<file path="config.mk">
export PLATFORM = asap7
export DESIGN_NAME = fetch_stage
export DESIGN_NICKNAME = d
export VERILOG_FILES = /design/src/rtl/fetch_stage.sv
export SDC_FILE = /design/constraint.sdc
export NUM_CORES = 1
export LEC_CHECK = 0
export BUFFER_PORTS_ARGS = -buffer_cell BUFx2_ASAP7_75t_R
export CORE_MARGIN = 1.2
export CORE_UTILIZATION = 61
export CORNER = TC
export CTS_BUF_LIST = BUFx4_ASAP7_75t_R BUFx8_ASAP7_75t_R BUFx16f_ASAP7_75t_R
export DETAILED_ROUTE_END_ITERATION = 12
export HOLD_SLACK_MARGIN = 12.0
export MAX_ROUTING_LAYER = M5
export PLACE_DENSITY = 0.85
export RECOVER_POWER = 50
export SYNTH_ARGS = -nofsm -noshare
export SYNTH_HDL_FRONTEND = slang
export SYNTH_SLANG_ARGS = --single-unit
</file>
<file path="constraint.sdc">
# times in ps, capacitances in fF
create_clock -name clk_i -period 820 [get_ports clk_i]
set_input_delay 41 -clock clk_i [delete_from_list [all_inputs] [get_ports clk_i]]
set_output_delay 41 -clock clk_i [all_outputs]
set_load 10 [all_outputs]
</file>
<file path="src/rtl/fetch_stage.sv">
// Instruction fetch stage: keeps one instruction-memory request in flight, buffers a response that arrives while decode stalls, and handles redirects.
// Optional feature macro: FETCH_PERF_CNT_EN adds delivered-instruction and stall-cycle counters.

package params_pkg;
    localparam int unsigned ADDR_WIDTH = 32;
    localparam int unsigned DATA_WIDTH = 32;
    typedef logic [DATA_WIDTH-1:0] instruction_t;
endpackage

module fetch_stage
    import params_pkg::*;
#(
    parameter int unsigned           ADDR_WIDTH = params_pkg::ADDR_WIDTH,
    parameter int unsigned           DATA_WIDTH = params_pkg::DATA_WIDTH,
    parameter logic [ADDR_WIDTH-1:0] BOOT_PC    = '0
) (
    input  logic                  clk_i,
    input  logic                  rst_i,
    input  logic                  stall_i,
    input  logic                  redirect_i,
    input  logic [ADDR_WIDTH-1:0] redirect_pc_i,
    output logic                  imem_req_o,
    output logic [ADDR_WIDTH-1:0] imem_addr_o,
    input  logic                  imem_ready_i,
    input  logic                  imem_rvalid_i,
    input  logic [DATA_WIDTH-1:0] imem_rdata_i,
    output logic                  valid_o,
    output logic [ADDR_WIDTH-1:0] pc_o,
    output instruction_t          instruction_o
`ifdef FETCH_PERF_CNT_EN
    ,
    output logic [31:0]           perf_fetched_o,
    output logic [31:0]           perf_stall_o
`endif
);

    localparam instruction_t NOP = instruction_t'(32'h0000_0013);

    typedef enum logic [1:0] {IDLE, REQ, WAIT, HOLD} state_t;

    state_t                r_state;
    logic [ADDR_WIDTH-1:0] r_pc;
    logic                  r_squash;
    logic [ADDR_WIDTH-1:0] r_hold_pc;
    instruction_t          r_hold_instr;

    state_t                w_state_nxt;
    logic [ADDR_WIDTH-1:0] w_pc_nxt;
    logic                  w_squash_nxt;
    logic                  w_valid_nxt;
    logic [ADDR_WIDTH-1:0] w_out_pc_nxt;
    instruction_t          w_instr_nxt;
    logic [ADDR_WIDTH-1:0] w_hold_pc_nxt;
    instruction_t          w_hold_instr_nxt;

    // Next-state logic; an output that decode consumes drops valid unless replaced.
    always_comb begin
        w_state_nxt      = r_state;
        w_pc_nxt         = r_pc;
        w_squash_nxt     = r_squash;
        w_valid_nxt      = valid_o & stall_i;
        w_out_pc_nxt     = pc_o;
        w_instr_nxt      = instruction_o;
        w_hold_pc_nxt    = r_hold_pc;
        w_hold_instr_nxt = r_hold_instr;
        if (redirect_i) begin
            w_valid_nxt  = 1'b0;
            w_pc_nxt     = {redirect_pc_i[ADDR_WIDTH-1:2], 2'b00};
            w_state_nxt  = REQ;
            w_squash_nxt = 1'b0;
            // A request still in flight must have its response discarded.
            if ((r_state == WAIT && !imem_rvalid_i) || (r_state == REQ && imem_ready_i)) begin
                w_state_nxt  = WAIT;
                w_squash_nxt = 1'b1;
            end
        end else begin
            unique case (r_state)
                IDLE: w_state_nxt = REQ;
                REQ: begin
                    if (imem_ready_i) w_state_nxt = WAIT;
                end
                WAIT: begin
                    if (imem_rvalid_i) begin
                        if (r_squash) begin
                            w_squash_nxt = 1'b0;
                            w_state_nxt  = REQ;
                        end else if (!stall_i || !valid_o) begin
                            w_valid_nxt  = 1'b1;
                            w_out_pc_nxt = r_pc;
                            w_instr_nxt  = instruction_t'(imem_rdata_i);
                            w_pc_nxt     = r_pc + ADDR_WIDTH'(4);
                            w_state_nxt  = REQ;
                        end else begin
                            w_hold_pc_nxt    = r_pc;
                            w_hold_instr_nxt = instruction_t'(imem_rdata_i);
                            w_pc_nxt         = r_pc + ADDR_WIDTH'(4);
                            w_state_nxt      = HOLD;
                        end
                    end
                end
                HOLD: begin
                    if (!stall_i) begin
                        w_valid_nxt  = 1'b1;
                        w_out_pc_nxt = r_hold_pc;
                        w_instr_nxt  = r_hold_instr;
                        w_state_nxt  = REQ;
                    end
                end
                default: w_state_nxt = IDLE;
            endcase
        end
    end

    // State and registered outputs; the memory request mirrors the next state.
    always_ff @(posedge clk_i or negedge rst_i) begin
        if (!rst_i) begin
            r_state       <= IDLE;
            r_pc          <= BOOT_PC;
            r_squash      <= 1'b0;
            r_hold_pc     <= '0;
            r_hold_instr  <= NOP;
            valid_o       <= 1'b0;
            pc_o          <= '0;
            instruction_o <= NOP;
            imem_req_o    <= 1'b0;
            imem_addr_o   <= BOOT_PC;
        end else begin
            r_state       <= w_state_nxt;
            r_pc          <= w_pc_nxt;
            r_squash      <= w_squash_nxt;
            r_hold_pc     <= w_hold_pc_nxt;
            r_hold_instr  <= w_hold_instr_nxt;
            valid_o       <= w_valid_nxt;
            pc_o          <= w_out_pc_nxt;
            instruction_o <= w_instr_nxt;
            imem_req_o    <= (w_state_nxt == REQ);
            imem_addr_o   <= w_pc_nxt;
        end
    end

`ifdef FETCH_PERF_CNT_EN
    logic w_consume;
    assign w_consume = valid_o & ~stall_i;

    // Free-running wrap-around counters of deliveries and stalled-output cycles.
    always_ff @(posedge clk_i or negedge rst_i) begin
        if (!rst_i) begin
            perf_fetched_o <= '0;
            perf_stall_o   <= '0;
        end else begin
            if (w_consume)          perf_fetched_o <= perf_fetched_o + 32'(1);
            if (valid_o && stall_i) perf_stall_o   <= perf_stall_o + 32'(1);
        end
    end
`endif

endmodule
</file>
# Yosys cells after proc, flatten, opt, wreduce, memory -nomap -nowiden
# Cells that the tools add are included.
[op_classes]
n_addsub = 1
multipliers = 0
div = 0
n_lt_le_gt_ge = 0
eq_ne = 9
n_shift = 0
mux = 32
bitwise_logic = 4
n_reduce_logical = 15
[op_table]
columns = ["operator", "n"]
rows = [
  ["$mux 32", 12],
  ["$pmux 32 s2", 2],
  ["$add 32x3->32 const B", 1],
  ["$mux 2", 7],
  ["$mux 1", 9],
  ["$ne 2x2->1 const B", 4],
  ["$pmux 2 s4", 1],
  ["$reduce_and 6->1", 1],
  ["$reduce_bool 2->1", 3],
  ["$reduce_and 5->1", 1],
  ["$eq 2x1->1 const B", 2],
  ["$eq 2x2->1 const B", 2],
  ["$logic_not 1->1", 3],
  ["$not 1->1", 3],
  ["$reduce_and 3->1", 1],
  ["$logic_and 1x1->1", 2],
  ["$logic_not 2->1", 1],
  ["$logic_or 1x1->1", 2],
  ["$ne 2x1->1 const B", 1],
  ["$pmux 1 s2", 1],
  ["$reduce_and 2->1", 1],
  ["$and 1x1->1", 1],
]
[totals]
reg_bits = 165
latchBits = 0
mem_bits_rw = 0
mem_bits_ro = 0
word_cells = 70
mem_count = 0

# Logic depth before layout (Yosys ltp)
# Gate-level depths: netlist of the first run.
[depth]
depth_word = 8
depth_mapped = 7

# Worst setup path before layout of the first run
# OpenSTA, ideal clock, no wires.
[synth_timing]
path_kind = "reg2reg"
start = "reg r_pc[9]"
end = "reg r_pc[27]"
setup_time_ps = 8.7
t_arrival_ps = 290.1
required_ps = 811.3
setup_slack_ps = 521.2
stages_incl_launch_ff = 7
path_buffers = 2
path_cell_list = "DFFASRHQNx1 -> OR4x1 -> BUFx2 -> OR4x1 -> BUFx3 -> OR5x1 -> OA221x2"
[synth_between]
elab_chain_cells = 5
[synth_lines]
columns = ["item", "line_no", "text"]
rows = [
  ["from (decl)", "42", "logic [ADDR_WIDTH-1:0] r_pc;"],
  ["from (signal assigned)", "129", "r_pc <= w_pc_nxt;"],
  ["$add 32x3->32", "91, 96", ""],
  ["$mux 32", "84", "if (r_squash) begin"],
  ["$mux 32", "83", "if (imem_rvalid_i) begin"],
  ["$mux 32", "77", "unique case (r_state)"],
  ["$mux 32", "66", "if (redirect_i) begin"],
]
# No other way between the ends. The select of a mux whose other input is x is not followed.
# A chain may end at the register's enable or synchronous reset.

# Final worst setup path of the first run
[layout_timing]
start = "reg r_state[1]"
end = "reg instruction_o[9]"
[layout_between]
elab_chain_cells = 3
[layout_lines]
columns = ["item", "line_no", "text"]
rows = [
  ["from (decl)", "41", "state_t r_state;"],
  ["from (signal assigned)", "128", "r_state <= w_state_nxt;"],
  ["$eq 2x2->1", "77", ""],
  ["$ne 2x1->1 (no line) (tied with other cells)", "-", ""],
  ["$reduce_and 6->1 (no line)", "-", ""],
  ["to (signal assigned)", "135", "instruction_o <= w_instr_nxt;"],
  ["to (decl)", "29", "output instruction_t instruction_o"],
]
# Several ways; a longest one is shown, not always the timed one.

==> metrics.md, run 1 <==
| Metric | Value |
|---|---|
| Outcome | finished with violations |
| Failing checks | max-capacitance violations, max-slew violations |
| Leak | 121 nW |
| Area leader, netlist | DFFASRHQNx1 |
| ANT nets after route | 0 |
| CTS H-tree lvls | 4 |
| Tightest Hold Check Type | in -> reg |
| Commonest cells in the netlist | INVx1, DFFASRHQNx1, AO21x1, BUFx2, NAND2x1 |
| Critical-path maximum fanout | 80 |
| R2r endpoint | instruction_o[9]$_DFFE_PN0P_ |
| CTS max path bufs | 2 |
| Warnings, synthesis | 1 |
| Core Box Area | approximately 200 um^2 |
| Sequential area share after synthesis | a little under 50% |
| Xor and xnor area share after synthesis | less than 1% |
| Final setup vio count | 0 |
| Crit start category | register |
| RSZ-0062 raised after global routing | false |
| Maximum VDD drop | around 2600 uV |
| Die Wd | 16.7 um |
| Critical path class | reg -> reg |
| Reg2Reg Launch Point | r_state[1]$_DFF_PN0_ |
| Total gr overflow | 0 |
| Max-cap violations | 1 |
| # diodes | 0 |
| FILL cells | 846 |
| Hold EP | r_pc[29]$_DFFE_PN0P_ |
| Max-slew headroom | -73.2% |
| WL/cell | between 1.5 and 2 um |
| Root buffer cell | BUFx4 |
| Detailed Route WL | 3.04 mm |
| Port Buf Inserts | 161 |
| Flop-to-flop setup slack | 381 ps |
| First-pass GRT wire length | 4.83 mm |
| Share of cells above drive strength 1 | around two fifths |
| CTS tree | built |
| PostCTS Resize Cnt | 0 |
| Most common cell in the netlist | INVx1 |
| Synth Flop Type | DFFASRHQNx1 |
| Number of global-route vias before repair | 9,775 |
| Cell Area, Synth | 124 um^2 |
| Main combinational cell family by area after synthesis | compound AO/OA/AOI/OAI gates |
| Skew-Pair Late Insertion Delay | 108 ps |
| Min-delay src | redirect_pc_i[29] |
| 1st-iter DRT viols | approximately 220 |
| Layout Skew | 8.11 ps |
| DR vias | 10,500 |
| Post-DP HPWL | 1.75 mm |
| R2R depth | 5 |
| PwrDens | 6370 nW/um^2 |
| CP required | 898 ps |
| Num CTS Buffers | 17 |
| Share of the synthesized area in the top cell type | between 40 and 50% |
| Synthesized netlist cell count | 897 |
| Tot GR Track Use | 17.3% |
| Post-synthesis adder-cell area fraction | 0% |
| Worst Path Arrival | 517 ps |
| Final period util | between 50% and 60% |
| #FFs+latches synth | 159 |
| Area growth syn-to-layout | 32.8% |
| Slew Limit Fails | between 100 and 150 |
| Die Ht | 16.7 um |
| Simple-gate share of the synthesized area | 15.6% |
| WHS Path Cells | 5 |
| Post-Syn Area per Cell | between 0.1 and 0.15 um^2 |
| Clock Sinks | ~160 |
| Routability cong. | 0.573 |
| Crit end category | register |
| I/O pin count | roughly 170 |
| Initial Util | 62.3% |
| Worst Tran Pin Value | 554 ps |
| Die ar. | 278 um^2 |
| Fin. Hold Viols | 0 |
| Worst-path clk slew | around 15 ps |
| Yosys cell types | 30 |
| Standard-cell row count | 52 |
| First-pass DRT Iterations | 4 |
| Compound-Gate Fraction of Synth Area | between 20% and 30% |
| Post-synth ARST share | between 90% and 100% |
| Total Nets Final | 1,474 |
| Min cycle time layout | ~440 ps |
| Minimum hold slack | approximately 15 ps |
| FMAX | 2280 MHz |
| Vias per cell | 6.92 |
| Largest net degree at the start of global routing | 119 |
| Final Total Pwr | 1.05 mW |
| Setup TNS | 0 ps |
| Residual DRC | 0 |
| Synth area leaders | DFFASRHQNx1, AO21x1, OA211x2 |
==> stage by stage <==
stage,utilization [%],std cells,area (um^2),worst slack [ps]
floorplan,-,1058,131,521
global placement,70.9,1256,141,410
detailed placement,70.9,1256,141,408
CTS,82.7,1519,165,393
global route,82.8,1521,165,375
finish,82.8,1521,165,381
==> logic make-up (layout without fill, tap and decap cells) <==
| group | count (synthesis) | in the layout |
|---|---|---|
| buffers and inverters | 240 | 599 |
| other | 2 | 163 |
| XOR/XNOR | 5 | 5 |
| AO/OA/AOI/OAI | 282 | 282 |
| AND/OR/NAND/NOR | 209 | 209 |
| flip-flops | 159 | 159 |
==> worst max path at each step <==
stage                     slack [ps]                             to                  from  cells after the start
after floorplan                  521           r_pc[27]$_DFFE_PN0P_   r_pc[9]$_DFFE_PN0P_                      6
after global placement           410  instruction_o[19]$_DFFE_PN0P_  r_state[1]$_DFF_PN0_                      5
after detailed placement         408  instruction_o[14]$_DFFE_PN0P_  r_state[1]$_DFF_PN0_                      5
after CTS                        393   instruction_o[8]$_DFFE_PN0P_  r_state[1]$_DFF_PN0_                      5
after global routing             375   instruction_o[9]$_DFFE_PN0P_  r_state[1]$_DFF_PN0_                      5
final                            381   instruction_o[9]$_DFFE_PN0P_  r_state[1]$_DFF_PN0_                      5
==> final cells by class <==
type                    instances  area (um^2)  area share, %
flip-flops and latches        159         60.3           36.5
repair buffers                402         29.5           17.9
clock inverters                12         1.06          0.645
multi-input cells             496         51.2           31.0
clock buffers                  20         5.61           3.40
tie cells                     163         7.13           4.32
well taps                     104         3.03           1.84
inverters                     165         7.22           4.37
==> routing by layer <==
| layer | part of all wire (%) | wire, um | vias up | global-route usage, % |
|---|---|---|---|---|
| M5 | 3.2 | 96 | 0 | 3.20 |
| M7 | 0 | 0 | - | - |
| M4 | 12 | 363 | 120 | 3.18 |
| M6 | 0 | 0 | 0 | - |
| M1 | - | - | 3852 | - |
| M3 | 54 | 1630 | 937 | 29.4 |
| M2 | 31 | 949 | 5619 | 28.8 |
==> where the power goes <==
group          switching (mW)  total [mW]  internal [mW]
Combinational           0.333       0.480          0.147
Clock                   0.103       0.257          0.153
Sequential             0.0444       0.314          0.270
==> repair_timing <==
action / CTS / global route
setup buffers: 0 / 0
setup endpoints to repair: 0 / 0
hold buffers: 231 / 2
endpoints found under the hold margin: 140 / 15
==> worst max-delay path, stage by stage (launching register included) <==
cell and delay [ps]:
DFFASRHQNx1 104, OR2x2 119, BUFx6f 86, NAND2x1 17, OA211x2 44, AOI21x1 15
==> flip-flops by register name, summed over array words and instances, names as in the netlist, 2 cells and up <==
register / flops
r_hold_pc: 30
r_hold_instr: 32
r_state: 2
instruction_o: 32
r_pc: 30
pc_o: 30
==> cell usage in the layout, fill, tap and decap left out, types with 34 or more instances in the layout <==
cell / instances
NAND2x1: 72
AO21x1: 102
TIEHIx1: 159
BUFx2: 394
AND3x1: 39
AOI21x1: 34
INVx1: 165
OA21x2: 37
OA211x2: 68
DFFASRHQNx1: 159
Power figures use the tool's default switching activity.
==> run 2, diff against run 1 <==
--- a/config.mk
+++ b/config.mk
@@ -5,15 +5,16 @@
 export SDC_FILE = /design/constraint.sdc
 export NUM_CORES = 1
 export LEC_CHECK = 0
+export ABC_AREA = 1
 export BUFFER_PORTS_ARGS = -buffer_cell BUFx2_ASAP7_75t_R
 export CORE_MARGIN = 1.2
-export CORE_UTILIZATION = 61
+export CORE_UTILIZATION = 58
 export CORNER = TC
 export CTS_BUF_LIST = BUFx4_ASAP7_75t_R BUFx8_ASAP7_75t_R BUFx16f_ASAP7_75t_R
 export DETAILED_ROUTE_END_ITERATION = 12
 export HOLD_SLACK_MARGIN = 12.0
 export MAX_ROUTING_LAYER = M5
-export PLACE_DENSITY = 0.85
+export PLACE_DENSITY = 0.81
 export RECOVER_POWER = 50
 export SYNTH_ARGS = -nofsm -noshare
 export SYNTH_HDL_FRONTEND = slang
==> constraint.sdc (replaced) <==
# times in ps, capacitances in fF
create_clock -name clk_i -period 460 [get_ports clk_i]
set_input_delay 23 -clock clk_i [delete_from_list [all_inputs] [get_ports clk_i]]
set_output_delay 23 -clock clk_i [all_outputs]
set_load 10 [all_outputs]
==> run 2 against run 1 <==
  * The flow still finishes with violations (max-capacitance violations, max-slew violations)
  * Fmax up 19%
  * Design area is 8.0% higher
  * Critical path depth is 2 higher
  * Sequential share of layout area is 2.7 points lower
  * Critical endpoint unchanged
==> metrics.md, run 2 <==
| Metric | Value |
|---|---|
| Routability cong. | 0.589 (+2.7%) |
| Crit end category | register |
| Vias per cell | 6.29 (-9.2%) |
| Final setup vio count | 0 (unchanged) |
| CTS max path bufs | 2 (unchanged) |
| Post-DP HPWL | 1.76 mm (+0.89%) |
| Commonest non-fill, non-tap cell in the layout | BUFx2 |
| M4 routed WL | 307 um (-15%) |
| Final Non-Filler Cells | 1,674 (+10%) |
| Most common cell in the netlist | NOR2x1 |
| Slew Limit Fails | 106 (-11%) |
| CTS tree | built |
| Layout Skew | 7.94 ps (-0.172 ps) |
| Crit start category | register |
| CP top delay family | compound AO/OA/AOI/OAI gates |
| Port Buf Inserts | 161 (unchanged) |
| 1st-iter DRT viols | 176 (-19%) |
| Share of cells above drive strength 1 | 41.4% (+0.31 points) |
| Largest regs | instruction_o (32), r_hold_instr (32) |
| Skew-Pair Late Insertion Delay | 107 ps (about the same) |
| Synth Flop Type | DFFASRHQNx1 |
| Worst path bufs/invs | 3 (+2) |
| Standard-cell row count | 54 (+3.8%) |
| Worst-path cell chain | INVx1 -> NOR2x1 -> AO21x1 -> INVx1 -> OA21x2 -> BUFx6f -> OA21x2 |
| Tot GR Track Use | 15.0% (-2.4 points) |
| First-pass DRT Iterations | 4 (unchanged) |
| Commonest cells in the netlist | NOR2x1, DFFASRHQNx1, AO21x1, NAND2x1, INVx1 |
| RSZ-0062 raised after global routing | false |
| PwrDens | 12,500 nW/um^2 (+96%) |
| First-pass GRT wire length | 4.57 mm (-5.5%) |
| Min cycle time layout | 368 ps (-71.5 ps) |
| Synthesized netlist cell count | 928 (+3.5%) |
| Outcome | finished with violations |
| Sequential area share after synthesis | 46.8% (-1.6 points) |
| I/O pin count | 168 (unchanged) |
| Area leader, netlist | DFFASRHQNx1 |
| Slowest-stage cell, CP | OA21x2 |
| Leak | 133 nW (+10%) |
| Yosys cell types | 34 (+13%) |
| Final period util | 80.0% (+26 points) |
| Die ar. | 299 um^2 (+7.6%) |
| # diodes | 0 (unchanged) |
| Num CTS Buffers | 17 (unchanged) |
| CTS H-tree lvls | 4 (unchanged) |
| Core Box Area | 217 um^2 (+8.6%) |
| Worst Tran Pin Value | 463 ps (-90.9 ps) |
| FMAX | 2720 MHz (+19%) |
| Routed wl M3 | 1.61 mm (-1.0%) |
| Max incr delay on CP | 84 ps (-36 ps) |
| Die Ht | 17.3 um (+3.7%) |
| Share of the synthesized area in the top cell type | 46.8% (-1.6 points) |
| DR vias | 10,500 (-0.057%) |
| Die Wd | 17.3 um (+3.7%) |
| ANT nets after route | 0 (unchanged) |
| Critical path class | reg -> reg |
| Initial Util | 59.4% (-2.9 points) |
| Post-synth ARST share | 100% (unchanged) |
| DP Cell Count | 1,315 (+4.7%) |
| #FFs+latches synth | 159 (unchanged) |
| Cell Area, Synth | 129 um^2 (+3.5%) |
| Post-Syn Area per Cell | 0.139 um^2 (about the same) |
| Total gr overflow | 0 (unchanged) |
| Worst Path Arrival | 453 ps (-64 ps) |
| Synth area leaders | DFFASRHQNx1, NOR2x1, AO21x1 |
| WL/cell | 1.81 um (-9.5%) |
| Maximum VDD drop | 4850 uV (+86%) |
| Most frequent cells in the layout | BUFx2, NOR2x1, DFFASRHQNx1, TIEHIx1, AO21x1 |
| Max-cap violations | 1 (unchanged) |
| Tightest Hold Check Type | in -> reg |
| Post CTS Setup Buffer Count | 0 (unchanged) |
| Total Nets Final | 1,623 (+10%) |
| Largest net degree at the start of global routing | 127 (+6.7%) |
| PostCTS Resize Cnt | 0 (unchanged) |
| Setup TNS | 0 ps (unchanged) |
| Root buffer cell | BUFx4 |
| Worst-path clk slew | 17 ps (+2 ps) |
| Residual DRC | 0 (unchanged) |
| Detailed Route WL | 3.03 mm (-0.36%) |
| Minimum hold slack | 17.2 ps (+2.46 ps) |
| Number of global-route vias before repair | 9,586 (-1.9%) |
| Clock Sinks | 159 (unchanged) |
| WL M2 | 994 um (+4.7%) |
| Area growth syn-to-layout | 38.6% |
| Critical-path maximum fanout | 38 (-53%) |
| CP required | 545 ps (-353 ps) |
| Max-slew headroom | -44.8% (+28 points) |
| Fin. Hold Viols | 0 (unchanged) |
| Failing checks | max-capacitance violations, max-slew violations |
| Warnings, synthesis | 1 (unchanged) |
## run 2: cell types whose count changed in the layout (fill, tap and decap cells not counted), moves of 32 or more
cell	before	now
OA211x2	68	1
BUFx2	394	488
INVx1	165	95
NAND2x1	72	110
NOR2x1	5	180
AND3x1	39	4
AO21x1	102	134
OA21x2	37	69
## run 2: final cells by class
type,instances,area (um^2)
Clock buffer,20,5.76
Clock inverter,12,1.84
Tie cell,163,7.13
Tap cell,108,3.15
Inverter,111,5.21
Fill cell,940,38.2
Timing Repair Buffer,497,37.1
Sequential cell,159,60.3
Multi-Input combinational cell,604,57.8
## run 2: timing repair
action,in CTS,in global routing
hold buffers,270,57
setup endpoints to repair,0,0
endpoints found under the hold margin,159,58
## run 2: metrics by stage
stage / total power [mW] / utilization [%] / worst slack, ps / cell area, um^2
finish: 2.22 / 82.4 / 92.1 / 178
global route: 2.29 / 82.4 / 81.3 / 178
CTS: 2.20 / 80.5 / 99.7 / 174
detailed placement: 1.66 / 67.9 / 104 / 147
global placement: 1.65 / 67.9 / 108 / 147
floorplan: 1.50 / - / 179 / 136
## run 2: layer usage
metal	up-vias	GRT usage, %	share of wire [%]
M1	4024	-	-
M2	5605	25.5	33
M3	769	25.0	53
M4	124	2.69	10
M5	0	2.72	3.7
M6	0	-	0
M7	-	-	0
## run 2: path summary, 6_finish.rpt
kind | start | end | slack [ps] | cells past startpoint
max | r_state[0]$_DFF_PN0_ | instruction_o[9]$_DFFE_PN0P_ | 92 | 7
min | redirect_pc_i[3] | r_pc[3]$_DFFE_PN0P_ | 17 | 8
max reg2reg | r_state[0]$_DFF_PN0_ | instruction_o[9]$_DFFE_PN0P_ | 92 | 7
min reg2reg | r_pc[12]$_DFFE_PN0P_ | r_pc[12]$_DFFE_PN0P_ | 71 | 1
max in group asynchronous | rst_i | r_hold_instr[20]$_DFFE_PN0P_ | 231 | 7
min in group asynchronous | rst_i | r_hold_pc[28]$_DFFE_PN0P_ | 34 | 6
## run 2: logic make-up after synthesis
family	after synthesis	share of synthesized area, %
xor+xnor	7	0.873
flops	159	46.8
compound gates	269	21.0
other cells	2	0.0680
simple gates	328	23.0
buf+inv	163	8.14
## run 2: where the power goes
group	internal, mW	switching [mW]	leakage [nW]
logic	0.384	0.705	92.1
clock network	0.283	0.196	10.5
registers	0.583	0.0726	30.7
## run 2: worst register-to-register path, stage delays in order (launching register included)
cell	delay [ps]
DFFASRHQNx1	79
INVx1	27
NOR2x1	20
AO21x1	27
INVx1	8
OA21x2	84
BUFx6f	65
OA21x2	38
==> run 3, diff against run 2 <==
==> constraint.sdc (replaced) <==
# times in ps, capacitances in fF
create_clock -name clk_i -period 369 [get_ports clk_i]
set_input_delay 18.45 -clock clk_i [delete_from_list [all_inputs] [get_ports clk_i]]
set_output_delay 18.45 -clock clk_i [all_outputs]
set_load 10 [all_outputs]
==> run 3 against run 2 <==
  * The flow now finishes without violations
  * Die area stayed put
  * Worst setup slack worse by 76 ps
  * Design area is 0.52% lower
  * Cell count is 0.24% higher
  * Global-route usage is 0.19 points higher
  * Utilization is 0.43 points lower
  * First-iteration DRC count is 36% higher
  * Routed wire length is 1.0% lower
  * Count of clock-buffer cells in the layout is 2 lower
  * Register-to-register slack worse by 76 ps
  * Largest cell class unchanged
  * Highest routed layer unchanged
==> metrics.md, run 3 (synthesis results as in run 2) <==
| Metric | Value |
|---|---|
| Outcome | complete, no violations |
| WL/cell | 1.79 um (-1.3%) |
| RSZ-0062 raised after global routing | false |
| I/O pin count | 168 (unchanged) |
| Min cycle time layout | 353 ps (-15.2 ps) |
| Hold EP | r_squash$_DFFE_PN0P_ |
| Routability cong. | 0.607 (+3.0%) |
| Number of global-route vias before repair | 9,616 (+0.31%) |
| Final period util | 95.6% (+16 points) |
| CTS H-tree lvls | 4 (unchanged) |
| First-pass GRT wire length | 4.63 mm (+1.2%) |
| Tot GR Track Use | 15.2% (+0.19 points) |
| First-pass DRT Iterations | 4 (unchanged) |
| FMAX | 2840 MHz (+4.3%) |
| Initial Util | 59.4% (unchanged) |
| Share of cells above drive strength 1 | 41.6% (+0.21 points) |
| Setup TNS | 0 ps (unchanged) |
| Final Non-Filler Cells | 1,678 (+0.24%) |
| Standard-cell row count | 54 (unchanged) |
| Vias per cell | 6.21 (-1.2%) |
| Largest net degree at the start of global routing | 127 (unchanged) |
| Die Wd | 17.3 um (unchanged) |
| M4 routed WL | 300 um (-2.3%) |
| PwrDens | 15,400 nW/um^2 (+23%) |
| DR vias | 10,400 (-0.93%) |
| Largest regs | instruction_o (32), r_hold_instr (32) |
| WL M2 | 1.01 mm (+1.6%) |
| Post CTS Setup Buffer Count | 0 (unchanged) |
| Skew-Pair Late Insertion Delay | 107 ps (about the same) |
| Worst path bufs/invs | 4 (+1) |
| Flop-to-flop setup slack | 16 ps (-76 ps) |
| Root buffer cell | BUFx4 |
| CP required | 455 ps (-90 ps) |
| Critical-path maximum fanout | 24 (-37%) |
| Die ar. | 299 um^2 (unchanged) |
| Tightest Hold Check Type | in -> reg |
| Worst-path cell chain | INVx1 -> NAND2x2 -> NOR2x2 -> NAND2x2 -> NAND2x2 -> INVx8 -> AOI22x1 -> BUFx2 -> OAI21x1 -> BUFx2 |
| Reg2Reg Launch Point | r_state[1]$_DFF_PN0_ |
| Core Box Area | 217 um^2 (unchanged) |
| Post-DP HPWL | 1.81 mm (+2.5%) |
| Max incr delay on CP | 76 ps (-7 ps) |
| Slew Limit Fails | 0 (-100%) |
| Worst Tran Pin Value | 296 ps (-167 ps) |
| Worst Path Arrival | 438 ps (-15 ps) |
| CTS max path bufs | 2 (unchanged) |
| Final setup vio count | 0 (unchanged) |
| Layout Skew | 8.28 ps (+0.341 ps) |
| Most frequent cells in the layout | BUFx2, NOR2x1, DFFASRHQNx1, TIEHIx1, AO21x1 |
| Critical path class | reg -> reg |
| DP Area | 147 um^2 (about the same) |
| Port Buf Inserts | 161 (unchanged) |
| Area growth syn-to-layout | 37.9% |
| Hold Buf Count CTS | 270 (unchanged) |
| Finished Core Util | 81.9% (-0.43 points) |
| ANT nets after route | 0 (unchanged) |
| Leak | 132 nW (-0.98%) |
| Residual DRC | 0 (unchanged) |
| Crit start category | register |
| Crit path top cell by count | NAND2x2 |
| Die Ht | 17.3 um (unchanged) |
| Max-slew headroom | 7.55% (+52 points) |
| Maximum VDD drop | 7710 uV (+59%) |
| Crit end category | register |
| R2r endpoint | r_pc[21]$_DFFE_PN0P_ |
| Total gr overflow | 0 (unchanged) |
| CP top delay family | simple AND/OR/NAND/NOR gates |
| Num CTS Buffers | 17 (unchanged) |
| Final Instance Area | 177 um^2 (-0.52%) |
| Total Nets Final | 1,630 (+0.43%) |
| Minimum hold slack | 15.0 ps (-2.17 ps) |
| CTS tree | built |
| DP Cell Count | 1,318 (+0.23%) |
| Routed wl M3 | 1.59 mm (-1.5%) |
| Clock Sinks | 159 (unchanged) |
| WHS Path Cells | 8 (unchanged) |
| Worst path depth | 10 (+3) |
| Min-delay src | imem_rvalid_i |
| Slowest-stage cell, CP | DFFASRHQNx1 |
| Worst-path clk slew | 14 ps (-3 ps) |
| # diodes | 0 (unchanged) |
| Commonest non-fill, non-tap cell in the layout | BUFx2 |
| Fin. Hold Viols | 0 (unchanged) |
| R2R depth | 10 (+3) |
| 1st-iter DRT viols | 239 (+36%) |
| Max-cap violations | 0 (-1) |
| Detailed Route WL | 3.00 mm (-1.0%) |
## run 3: cell types whose count changed in the layout (fill, tap and decap cells not counted), sizes merged
| cell | change |
|---|---|
| INV | +2 |
| CKINVDC | -3 |
| BUF | +5 |
## run 3: power breakdown
part	switching, mW	internal, mW
Sequential	0.0889	0.726
Clock	0.219	0.327
Combinational	0.880	0.484
## run 3: worst min-delay path, delay by kind of cell
family / cells / cell delay (ps)
simple gates: 2 / 32
compound gates: 1 / 7
buf+inv: 5 / 78
## run 3: final cells by class
cell class / count / area, um^2
multi-input combinational: 604 / 57.8
clock inverter: 11 / 0.846
sequential: 159 / 60.3
tap: 108 / 3.15
tie: 163 / 7.13
timing repair buffer: 504 / 37.5
clock buffer: 18 / 5.41
fill: 944 / 39.1
inverter: 111 / 5.22
## run 3: layer usage
| layer | global-route usage, % | part of all wire, % |
|---|---|---|
| M7 | - | 0 |
| M3 | 25.2 | 53 |
| M2 | 26.1 | 34 |
| M6 | - | 0 |
| M5 | 2.64 | 3.2 |
| M4 | 2.65 | 10 |
## run 3: worst max path at each step
stage	from	to	slack [ps]
final	r_state[1]$_DFF_PN0_	r_pc[21]$_DFFE_PN0P_	16
after global routing	r_state[1]$_DFF_PN0_	r_pc[21]$_DFFE_PN0P_	8
after CTS	r_state[1]$_DFF_PN0_	r_pc[30]$_DFFE_PN0P_	34
after detailed placement	r_state[1]$_DFF_PN0_	r_pc[2]$_DFFE_PN0P_	65
after global placement	r_state[1]$_DFF_PN0_	r_pc[2]$_DFFE_PN0P_	70
after floorplan	r_state[1]$_DFF_PN0_	r_pc[14]$_DFFE_PN0P_	88
## run 3: metrics by stage
step,setup WS [ps],power (mW)
global route,7.55,2.80
floorplan,88.1,1.87
finish,16.3,2.73
CTS,34.4,2.70
detailed placement,65.0,2.08
global placement,70.4,2.06
